File: src/rtl/alarm_pkg.sv
// rtl/alarm_pkg.sv - shared state encoding and default timing for the alarm sequencer
package alarm_pkg;

   typedef enum logic [2:0] {
      ST_DISARMED   = 3'd0,
      ST_WAIT_OPEN  = 3'd1,
      ST_WAIT_CLOSE = 3'd2,
      ST_ARMING     = 3'd3,
      ST_ARMED      = 3'd4,
      ST_TRIGGERED  = 3'd5,
      ST_SOUNDING   = 3'd6,
      ST_WAIT_CLEAR = 3'd7
   } alarm_state_e;

   localparam int DEF_N_DOORS     = 2;
   localparam int DEF_T_ARM       = 6;
   localparam int DEF_T_DRIVER    = 8;
   localparam int DEF_T_PASSENGER = 15;
   localparam int DEF_T_SIREN     = 10;
   localparam int DEF_CW          = 8;

   function automatic logic is_counting(input alarm_state_e s);
      return (s == ST_ARMING) || (s == ST_TRIGGERED) || (s == ST_SOUNDING);
   endfunction

endpackage

File: src/rtl/countdown_timer.sv
// rtl/countdown_timer.sv - tick-driven down counter; clear beats load beats decrement
module countdown_timer #(
   parameter int CW = 8
) (
   input  logic          clock,
   input  logic          reset,
   input  logic          load,
   input  logic [CW-1:0] load_val,
   input  logic          clear,
   input  logic          tick,
   output logic [CW-1:0] value,
   output logic          expire
);

   always_ff @(posedge clock or posedge reset) begin
      if (reset) begin
         value <= '0;
      end else if (clear) begin
         value <= '0;
      end else if (load) begin
         value <= load_val;
      end else if (tick && (value != '0)) begin
         value <= value - 1'b1;
      end
   end

   assign expire = tick && (value == CW'(1));

endmodule

File: src/rtl/alarm_sequencer.sv
// rtl/alarm_sequencer.sv - arm/disarm sequencer with entry delays, timed siren and status LED
module alarm_sequencer
   import alarm_pkg::*;
#(
   parameter int N_DOORS     = DEF_N_DOORS,
   parameter int T_ARM       = DEF_T_ARM,
   parameter int T_DRIVER    = DEF_T_DRIVER,
   parameter int T_PASSENGER = DEF_T_PASSENGER,
   parameter int T_SIREN     = DEF_T_SIREN,
   parameter int CW          = DEF_CW
) (
   input  logic               clock,
   input  logic               reset,
   input  logic               en,
   input  logic               tick,
   input  logic               ignition,
   input  logic [N_DOORS-1:0] door,
   output logic [2:0]         state,
   output logic               siren,
   output logic               status_led,
   output logic               count_active,
   output logic [CW-1:0]      count_value
);

   alarm_state_e  state_q, state_next;
   logic          led_q, led_next;
   logic          tmr_load, tmr_clear, tmr_tick, tmr_expire;
   logic [CW-1:0] tmr_load_val;
   logic          any_open;

   assign any_open = |door;
   // The timer only sees ticks while a count-down is actually running.
   assign tmr_tick = tick && is_counting(state_q);

   countdown_timer #(.CW(CW)) u_timer (
      .clock    (clock),
      .reset    (reset),
      .load     (tmr_load),
      .load_val (tmr_load_val),
      .clear    (tmr_clear),
      .tick     (tmr_tick),
      .value    (count_value),
      .expire   (tmr_expire)
   );

   always_ff @(posedge clock or posedge reset) begin
      if (reset) begin
         state_q <= ST_DISARMED;
         led_q   <= 1'b0;
      end else begin
         state_q <= state_next;
         led_q   <= led_next;
      end
   end

   always_comb begin
      state_next   = state_q;
      tmr_load     = 1'b0;
      tmr_load_val = '0;
      tmr_clear    = 1'b0;
      led_next     = 1'b0;

      if (!en || ignition) begin
         state_next = ST_DISARMED;
         tmr_clear  = 1'b1;
      end else begin
         case (state_q)
            ST_DISARMED:   state_next = ST_WAIT_OPEN;
            ST_WAIT_OPEN:  if (door[0]) state_next = ST_WAIT_CLOSE;
            ST_WAIT_CLOSE: begin
               if (!any_open) begin
                  state_next   = ST_ARMING;
                  tmr_load     = 1'b1;
                  tmr_load_val = CW'(T_ARM);
               end
            end
            ST_ARMING: begin
               if (any_open) begin
                  state_next = ST_WAIT_CLOSE;
                  tmr_clear  = 1'b1;
               end else if (tmr_expire) begin
                  state_next = ST_ARMED;
               end
            end
            ST_ARMED: begin
               if (any_open) begin
                  state_next   = ST_TRIGGERED;
                  tmr_load     = 1'b1;
                  tmr_load_val = door[0] ? CW'(T_DRIVER) : CW'(T_PASSENGER);
               end
            end
            ST_TRIGGERED: begin
               if (tmr_expire) begin
                  state_next   = ST_SOUNDING;
                  tmr_load     = 1'b1;
                  tmr_load_val = CW'(T_SIREN);
               end
            end
            ST_SOUNDING:   if (tmr_expire) state_next = ST_WAIT_CLEAR;
            ST_WAIT_CLEAR: if (!any_open) state_next = ST_ARMED;
            default:       state_next = ST_DISARMED;
         endcase
      end

      // Entering ARMED lights the LED; afterwards each tick toggles it.
      case (state_next)
         ST_ARMED:     led_next = (state_q != ST_ARMED) ? 1'b1 : (tick ? ~led_q : led_q);
         ST_ARMING,
         ST_TRIGGERED,
         ST_SOUNDING:  led_next = 1'b1;
         default:      led_next = 1'b0;
      endcase
   end

   assign state        = state_q;
   assign siren        = (state_q == ST_SOUNDING);
   assign count_active = is_counting(state_q);
   assign status_led   = led_q;

endmodule

File: config.mk
export PLATFORM = asap7
export DESIGN_NAME = alarm_sequencer
export DESIGN_NICKNAME = d
export VERILOG_FILES = /design/src/rtl/alarm_pkg.sv /design/src/rtl/countdown_timer.sv /design/src/rtl/alarm_sequencer.sv
export SDC_FILE = /design/constraint.sdc
export NUM_CORES = 1
export LEC_CHECK = 0
export ABC_AREA = 1
export BUFFER_PORTS_ARGS = -buffer_cell BUFx2_ASAP7_75t_R
export CELL_PAD_IN_SITES_DETAIL_PLACEMENT = 0
export CELL_PAD_IN_SITES_GLOBAL_PLACEMENT = 2
export CORE_MARGIN = 1
export CORE_UTILIZATION = 39
export CORNER = BC
export DETAILED_ROUTE_END_ITERATION = 8
export GPL_TIMING_DRIVEN = 0
export PLACE_DENSITY_LB_ADDON = 0.25
export SLEW_MARGIN = 20
export SYNTH_ARGS = -nofsm -noshare
export SYNTH_HDL_FRONTEND = slang
export SYNTH_SLANG_ARGS = --single-unit
File: constraint.sdc
# times in ps, capacitances in fF
create_clock -name clock -period 640 [get_ports clock]
set_input_delay 32 -clock clock [delete_from_list [all_inputs] [get_ports clock]]
set_output_delay 32 -clock clock [all_outputs]
set_load 1 [all_outputs]
==> impl_metrics.ini, run 1 <==
[sta]
finClkSkew_ps = 2.12
fin_crit_sh_pct = 38.9
drv_slew = 0
worst_pin_slew_ps = 78.0
slew_headroom_pct = 75.6
finalHoldViolCount = 0
fin_crit_ps = 249
timing.fmax_mhz = 4010
setup_violations = 0
rsz0062_at_grt = no
setup-tns-final_ps = 0

[synth]
syn_inst = 141
synth_top_flop_cell = DFFASRHQNx1
synth-async-reset-ratio_pct = 100
syn_area_per_cell_um2 = 0.123
ys_types = 31
synth-seq-cells = 12
synth.area.top_cells = DFFASRHQNx1 (26%), NAND2x1 (9.6%), NOR2x1 (8.1%)
yosysMostFrequentCell = INVx1
netlist_area_um2 = 17.4
yosysTopAreaCell = DFFASRHQNx1
yosysTopAreaCellShare_pct = 26.2
yosysSeqAreaShare_pct = 26.2
synthTopCellsByCount = INVx1 (24), NAND2x1 (19), NOR2x1 (16), DFFASRHQNx1 (12)
yosysWarnings = 1

[clock_tree]
postCtsSetupRepairBufs = 0
post_cts_resized = 0
cts_root_buf = BUFx2
clockBufferDepth = 2
cts_buffers = 3
ctsHoldBuffers = 0
cts.sinks = 12
cts_max_level = 1
path_clk_slew_ps = 18
worstSkewPairLatency_ps = 31
cts_tree = built

[final_layout]
fillers = 269
final_net_count = 184
regArea_um2 = 4.55
multi_input_area_um2 = 10.5
num_antenna_cells = 0
final_layout_size_suffix_gt1_share_pct = 30.1
area_growth_pct = 21.5
final_util_pct = 49.1

[placed_design]
io_buffers = 20
gp_congestion = 0.482
dpl.hpwl_um = 257

[detailed_routing]
via_per_inst = 5.31
wl_um = 305
drc = 0
vias = 1189
drt.antenna.violating_nets = 0
drtPass1Iterations = 2
drtIter0Drc = 9
routedWlPerCell_um = 1.36

[grt]
gr-total-overflow = 0
grt_pass1_vias = 1225
grtUsageTotal_pct = 5.42
grt_max_degree = 13
grt_pass1_wl_um = 520

[critical_path]
cp_max_fo = 7
cp-end-kind = flop
cp_cell_sequence = BUFx12f, INVx11, NOR3x1, NOR2x2, AOI21x1, NAND2x2, OAI21x1, AOI21x1, AOI21x1, OAI21x1, NAND2x2
start_kind = flop
arrival_ps = 268
crit_top_cell = AOI21x1
critPathTopFamily = compound AO/OA/AOI/OAI gates
required_ps = 659
path_class = flop to flop
max_stage_delay_ps = 49
slowest_stage = DFFASRHQNx1
critical_path_buf_inv_count = 2

[die]
fp.dieH_um = 8.68
coreArea_um2 = 43.0
rows = 24
ioPinCount = 21
initial_utilization_pct = 40.4
die_w_um = 8.68
design.die.area_um2 = 75.3

[pwr]
ir_drop_mv = 0.520
cellLeakagePower_nw = 13.0
power_density_nw_per_um2 = 2360

[run]
cap_viol_max_count = 0

[worst_hold_path]
hp-class = primary input to asynchronous set/reset pin

[run_status]
status = finished clean
-- power by group --
part / switching (W) / internal, W
Combinational: 0.00000645 / 0.00000360
Clock: 0.0000104 / 0.0000133
Sequential: 0.000000207 / 0.0000159
-- logic make-up (layout without fill, tap and decap cells) --
group,after synthesis,in the layout,synth area share [%]
AOI/OAI and AO/OA,23,23,15.6
xor gates and xnor gates,4,4,3.69
buffers and inverters,32,56,13.2
DFF,12,12,26.2
other,1,12,0.252
and+or+nand+nor,69,69,41.1
-- cells in the final DEF, fill, tap and decap left out, drive strengths merged, types with 3 or more instances in the layout --
| cell type | n |
|---|---|
| AOI21 | 8 |
| NAND2 | 22 |
| AO21 | 3 |
| DFFASRHQN | 12 |
| AND2 | 10 |
| BUF | 28 |
| NAND3 | 5 |
| TIEHI | 12 |
| OAI21 | 10 |
| AND3 | 6 |
| INV | 28 |
| NOR2 | 17 |
-- registers in the layout, summed over array words and instances, names as in the netlist --
name           cells
state              3
u_timer.value      8
status_led         1
-- stage by stage --
step	cells	power (W)	cell area, um2	worst slack (ps)	hold WS (ps)
detailed placement	220	0.0000267	20.7	393	45.8
floorplan	152	0.0000247	17.9	408	33.1
finish	224	0.0000498	21.1	391	16.0
global placement	220	0.0000266	20.7	394	45.9
global route	224	0.0000517	21.1	377	16.3
CTS	224	0.0000503	21.1	390	15.9
-- final cells by class --
| class | count | area share (%) |
|---|---|---|
| Multi-Input combinational cell | 96 | 49.7 |
| Sequential cell | 12 | 21.5 |
| Inverter | 28 | 7.25 |
| Timing Repair Buffer | 20 | 6.91 |
| Tap cell | 48 | 6.63 |
| Buffer | 4 | 3.59 |
| Tie cell | 12 | 2.49 |
| Clock buffer | 4 | 1.86 |
-- layer usage --
metal	share of wire, %	routed length (um)	global-route usage (%)
M2	37	114	10.8
M3	52	160	11.4
M4	4.9	15	1.57
M5	4.9	15	2.49
M6	0	0	0
M7	0	0	0
-- worst paths after layout --
kind                                               from                            to  slack, ps  cells past startpoint
min reg2reg                u_timer.value[7]$_DFFE_PP0P_  u_timer.value[7]$_DFFE_PP0P_         46                      1
min                                               reset        status_led$_DFFE_PP0P_         16                      2
max in group asynchronous                         reset  u_timer.value[2]$_DFFE_PP0P_        610                      2
max reg2reg                          state[2]$_DFF_PP0_  u_timer.value[3]$_DFFE_PP0P_        391                     11
max                                  state[2]$_DFF_PP0_  u_timer.value[3]$_DFFE_PP0P_        391                     11
min in group clock                                   en            state[0]$_DFF_PP0_         31                      4
Note: power is estimated with default switching activity, not from simulation.
==> run 2, diff against run 1 <==
- CORE_UTILIZATION: 39 -> 33
- clock period: 640 -> 220 ps (I/O delays scaled with it)
==> impl_metrics.ini, run 2 (same netlist as run 1, synthesis figures left out) <==
[final_layout]
final_net_count = 205
area_growth_pct = 35.1
instances_no_fill = 249
largest_reg_flops = 8
largest_register = u_timer.value
mostFrequentLayoutCell = BUFx2
layout_common_cells = BUFx2 (24), INVx1 (23), BUFx3 (19)
fillers = 300
final_layout_size_suffix_gt1_share_pct = 40.6
num_antenna_cells = 0

[clock_tree]
clockBufferDepth = 2
cts_root_buf = BUFx2
cts.sinks = 12
cts_buffers = 3
cts_tree = built
worstSkewPairLatency_ps = 31
cts_max_level = 1
path_clk_slew_ps = 18

[sta]
timing.fmax_mhz = 4350
finalHoldViolCount = 0
slew_headroom_pct = 76.0
worst_pin_slew_ps = 76.7
fin_crit_sh_pct = 104
fin_crit_ps = 230
finClkSkew_ps = 2.14
setup_ws_ps = -9.88
rsz0062_at_grt = yes
setup-tns-final_ps = -36.0
drv_slew = 0
setup_violations = 5

[critical_path]
crit_start = state[2]$_DFF_PP0_
cp-end-kind = flop
reg2reg_from = state[2]$_DFF_PP0_
cp_cell_sequence = BUFx12, INVx11, AND3x4, INVx4, AOI21x1, NAND2x2, OAI21x1, AOI21x1, AOI21x1, OAI21x1, NAND2x2
crit_top_cell = AOI21x1
required_ps = 237
critical_path_buf_inv_count = 3
path_class = flop to flop
arrival_ps = 247
slowest_stage = DFFASRHQNx1
critPathTopFamily = compound AO/OA/AOI/OAI gates
reg2reg_depth = 11
r2r_end = u_timer.value[3]$_DFFE_PP0P_
max_stage_delay_ps = 44
r2r_setup_slack_ps = -10
cp_max_fo = 5
start_kind = flop

[detailed_routing]
vias = 1284
drtPass1Iterations = 2
routedWlPerCell_um = 1.31
via_per_inst = 5.16
wl_um = 325
drc = 0
drt.antenna.violating_nets = 0
drtIter0Drc = 18

[grt]
grtUsagem3_pct = 11.0
m2_usage_pct = 10.2
top_usage_layer = M3
use_m4_pct = 1.65
grt_pass1_wl_um = 570
grtUsageTotal_pct = 5.10
grt_pass1_vias = 1323
gr-total-overflow = 0
grt_max_degree = 13

[die]
fp.dieH_um = 9.26
design.die.area_um2 = 85.7
die_w_um = 9.26
initial_utilization_pct = 34.5
ioPinCount = 21
rows = 26
coreArea_um2 = 50.4

[run]
cap_viol_max_count = 0

[pwr]
power_density_nw_per_um2 = 6340
ir_drop_mv = 1.77
cellLeakagePower_nw = 16.2

[placed_design]
dpl.hpwl_um = 265
gp_congestion = 0.502
dp_cells = 224
io_buffers = 20

[worst_hold_path]
hp-class = primary input to asynchronous set/reset pin

[run_status]
violations = setup timing
status = finished with violations
==> run 2: how the worst max path moves through the flow <==
stage                                              end  cells past startpoint
after global placement    u_timer.value[3]$_DFFE_PP0P_                     11
after global routing      u_timer.value[3]$_DFFE_PP0P_                     11
after floorplan           u_timer.value[1]$_DFFE_PP0P_                     11
final                     u_timer.value[3]$_DFFE_PP0P_                     11
after detailed placement  u_timer.value[3]$_DFFE_PP0P_                     11
after CTS                 u_timer.value[3]$_DFFE_PP0P_                     11
==> run 2: timing repair <==
item,4_1_cts,5_1_grt
hold endpoints to repair,12,0
setup buffers,16,5
endpoints found under the setup margin,9,9
hold buffers,1,0
pin swaps,14,13
resized for setup,4,2
==> run 2: layout make-up <==
class                      count  area, um2  area share, %
buffer                         3      0.642           2.73
tie                           12      0.525           2.24
inverter                      28       1.55           6.58
clock buffer                   4      0.394           1.68
timing repair buffer          42       3.48           14.8
sequential                    12       4.55           19.4
tap                           52       1.52           6.46
multi-input combinational     96       10.8           46.1
==> run 2: metal layers <==
layer / vias to the layer above / routed length, um
M1: 538 / -
M5: 0 / 13
M6: 0 / 0
M4: 17 / 13
M3: 38 / 179
M2: 691 / 119
M7: - / 0
==> run 2: report_power, final <==
part           total [W]  internal (W)  switching (W)
clock network  0.0000682     0.0000387      0.0000296
logic          0.0000337     0.0000137      0.0000200
registers      0.0000469     0.0000463    0.000000573
==> run 2: tightest hold or removal path, cell delays in order <==
cell	delay, ps
BUFx2	10
BUFx2	12
INVx1	30
==> run 2: metrics by stage <==
step | utilization (%) | area, um2 | setup slack [ps] | total power, W | hold slack [ps]
floorplan | - | 17.8 | -10.0 | 0.0000719 | 12.1
global placement | 41.3 | 20.8 | -26.0 | 0.0000775 | 29.1
detailed placement | 41.3 | 20.8 | -26.6 | 0.0000776 | 29.4
CTS | 45.7 | 23.1 | -14.6 | 0.000150 | 5.51
global route | 46.6 | 23.5 | -20.7 | 0.000155 | 5.65
finish | 46.6 | 23.5 | -9.88 | 0.000149 | 5.00
==> run 3, diff against run 2 <==
- CORE_ASPECT_RATIO: not set -> 1.2
- SETUP_SLACK_MARGIN: not set -> 10.0
==> impl_metrics.ini, run 3 (same netlist as run 1, synthesis figures left out) <==
[sta]
slew_headroom_pct = 75.4
finClkSkew_ps = 1.53
worst_pin_slew_ps = 78.8
setup_violations = 5
setup-tns-final_ps = -13.6
finalHoldViolCount = 0
timing.fmax_mhz = 4440
setup_ws_ps = -5.42
drv_slew = 0
fin_crit_ps = 225
rsz0062_at_grt = yes
fin_crit_sh_pct = 102

[final_layout]
largest_register = u_timer.value
area_growth_pct = 35.8
final_net_count = 204
fillers = 297
largest_reg_flops = 8
layout_common_cells = BUFx2 (24), INVx1 (22), NAND2x1 (17), BUFx3 (17), NOR2x1 (16)
final_layout_size_suffix_gt1_share_pct = 40.5
mostFrequentLayoutCell = BUFx2
num_antenna_cells = 0
final_cell_area_um2 = 23.6

[critical_path]
reg2reg_from = state[2]$_DFF_PP0_
crit_top_cell = OAI21x1
required_ps = 238
cp_max_fo = 4
r2r_end = status_led$_DFFE_PP0P_
r2r_setup_slack_ps = -5
reg2reg_depth = 12
arrival_ps = 244
max_stage_delay_ps = 43
path_class = flop to flop
cp_cell_sequence = BUFx12, INVx11, AND3x4, INVx4, AOI21x1, BUFx3, AND3x1, OAI21x1, BUFx6f, OAI21x1, NAND2x1, NOR2x1
start_kind = flop
critical_path_buf_inv_count = 5
cp-end-kind = flop
slowest_stage = DFFASRHQNx1
critPathTopFamily = buffers and inverters

[clock_tree]
worstSkewPairLatency_ps = 30
cts.sinks = 12
cts_root_buf = BUFx2
cts_tree = built
cts_buffers = 3
path_clk_slew_ps = 16
cts_max_level = 1
clockBufferDepth = 2

[pwr]
power_density_nw_per_um2 = 5310
ir_drop_mv = 1.16
cellLeakagePower_nw = 16.2

[die]
die_w_um = 8.62
fp.dieH_um = 9.95
design.die.area_um2 = 85.8
ioPinCount = 21
rows = 29
coreArea_um2 = 51.6
initial_utilization_pct = 33.7

[grt]
gr-total-overflow = 0
grt_max_degree = 13
grtUsageTotal_pct = 5.10
grt_pass1_vias = 1310
grt_pass1_wl_um = 563

[placed_design]
io_buffers = 20
gp_congestion = 0.500
dpl.hpwl_um = 261
postPlaceCellArea_um2 = 21.0

[worst_hold_path]
hp-class = primary input to asynchronous set/reset pin

[detailed_routing]
drtIter0Drc = 5
drtPass1Iterations = 3
vias = 1263
routedWlPerCell_um = 1.29
wl_um = 326
via_per_inst = 4.99
drc = 0
drt.antenna.violating_nets = 0

[run_status]
violations = setup timing
status = finished with violations

[run]
cap_viol_max_count = 0
## run 3: worst max path at each step
| stage | slack, ps | endpoint | startpoint | cells after the start |
|---|---|---|---|---|
| 4_1_cts | -7 | u_timer.value[1]$_DFFE_PP0P_ | state[2]$_DFF_PP0_ | 11 |
| 2_1_floorplan | -10 | u_timer.value[1]$_DFFE_PP0P_ | state[2]$_DFF_PP0_ | 11 |
| 6_report | -5 | status_led$_DFFE_PP0P_ | state[2]$_DFF_PP0_ | 12 |
| 3_5_place_dp | -25 | u_timer.value[1]$_DFFE_PP0P_ | state[2]$_DFF_PP0_ | 11 |
| 3_3_place_gp | -24 | u_timer.value[1]$_DFFE_PP0P_ | state[2]$_DFF_PP0_ | 11 |
| 5_1_grt | -13 | u_timer.value[1]$_DFFE_PP0P_ | state[2]$_DFF_PP0_ | 11 |
## run 3: layer usage
layer | vias up | GRT usage [%] | wire [um]
M1 | 533 | - | -
M7 | - | 0 | 0
M4 | 17 | 1.04 | 12
M6 | 0 | 0 | 0
M3 | 36 | 11.4 | 175
M5 | 0 | 2.20 | 13
M2 | 677 | 9.91 | 124
## run 3: where the power goes
part,switching (W),internal (W)
clock,0.0000267,0.0000185
sequential,0.000000447,0.0000464
combinational,0.0000201,0.0000131
total,0.0000472,0.0000780
## run 3: timing repair
action | 4_1_cts | 5_1_grt
hold endpoints to repair | 12 | 0
setup buffers | 16 | 3
pin swaps | 13 | 15
hold buffers | 1 | 0
gates resized for setup | 7 | 1
setup endpoints to repair | 9 | 10
## run 3: area by class of cell
| type | instances | area, um2 | share of cell area, % |
|---|---|---|---|
| tie cells | 12 | 0.525 | 2.22 |
| inverters | 28 | 1.56 | 6.61 |
| repair buffers | 40 | 3.31 | 14.0 |
| plain buffers | 4 | 0.758 | 3.21 |
| clock buffers | 3 | 0.219 | 0.926 |
| flip-flops and latches | 12 | 4.55 | 19.3 |
| multi-input cells | 96 | 11.0 | 46.6 |
| well taps | 58 | 1.69 | 7.16 |
## run 3: worst reg2reg max path, stage delays in order, from the launching register on
cell,delay [ps]
DFFASRHQNx1,43
BUFx12,23
INVx11,8
AND3x4,21
INVx4,6
AOI21x1,18
BUFx3,21
AND3x1,20
OAI21x1,11
BUFx6f,16
OAI21x1,9
NAND2x1,9
NOR2x1,8
## run 3: per-stage QoR
step,util (%),hold slack (ps),worst slack (ps),power [W],instances
floorplan,-,12.1,-9.94,0.0000720,152
global placement,40.7,29.2,-23.7,0.0000776,230
detailed placement,40.7,30.0,-25.4,0.0000776,230
CTS,45.0,7.80,-7.47,0.000127,250
global route,45.8,7.95,-12.8,0.000131,253
finish,45.8,7.72,-5.42,0.000125,253
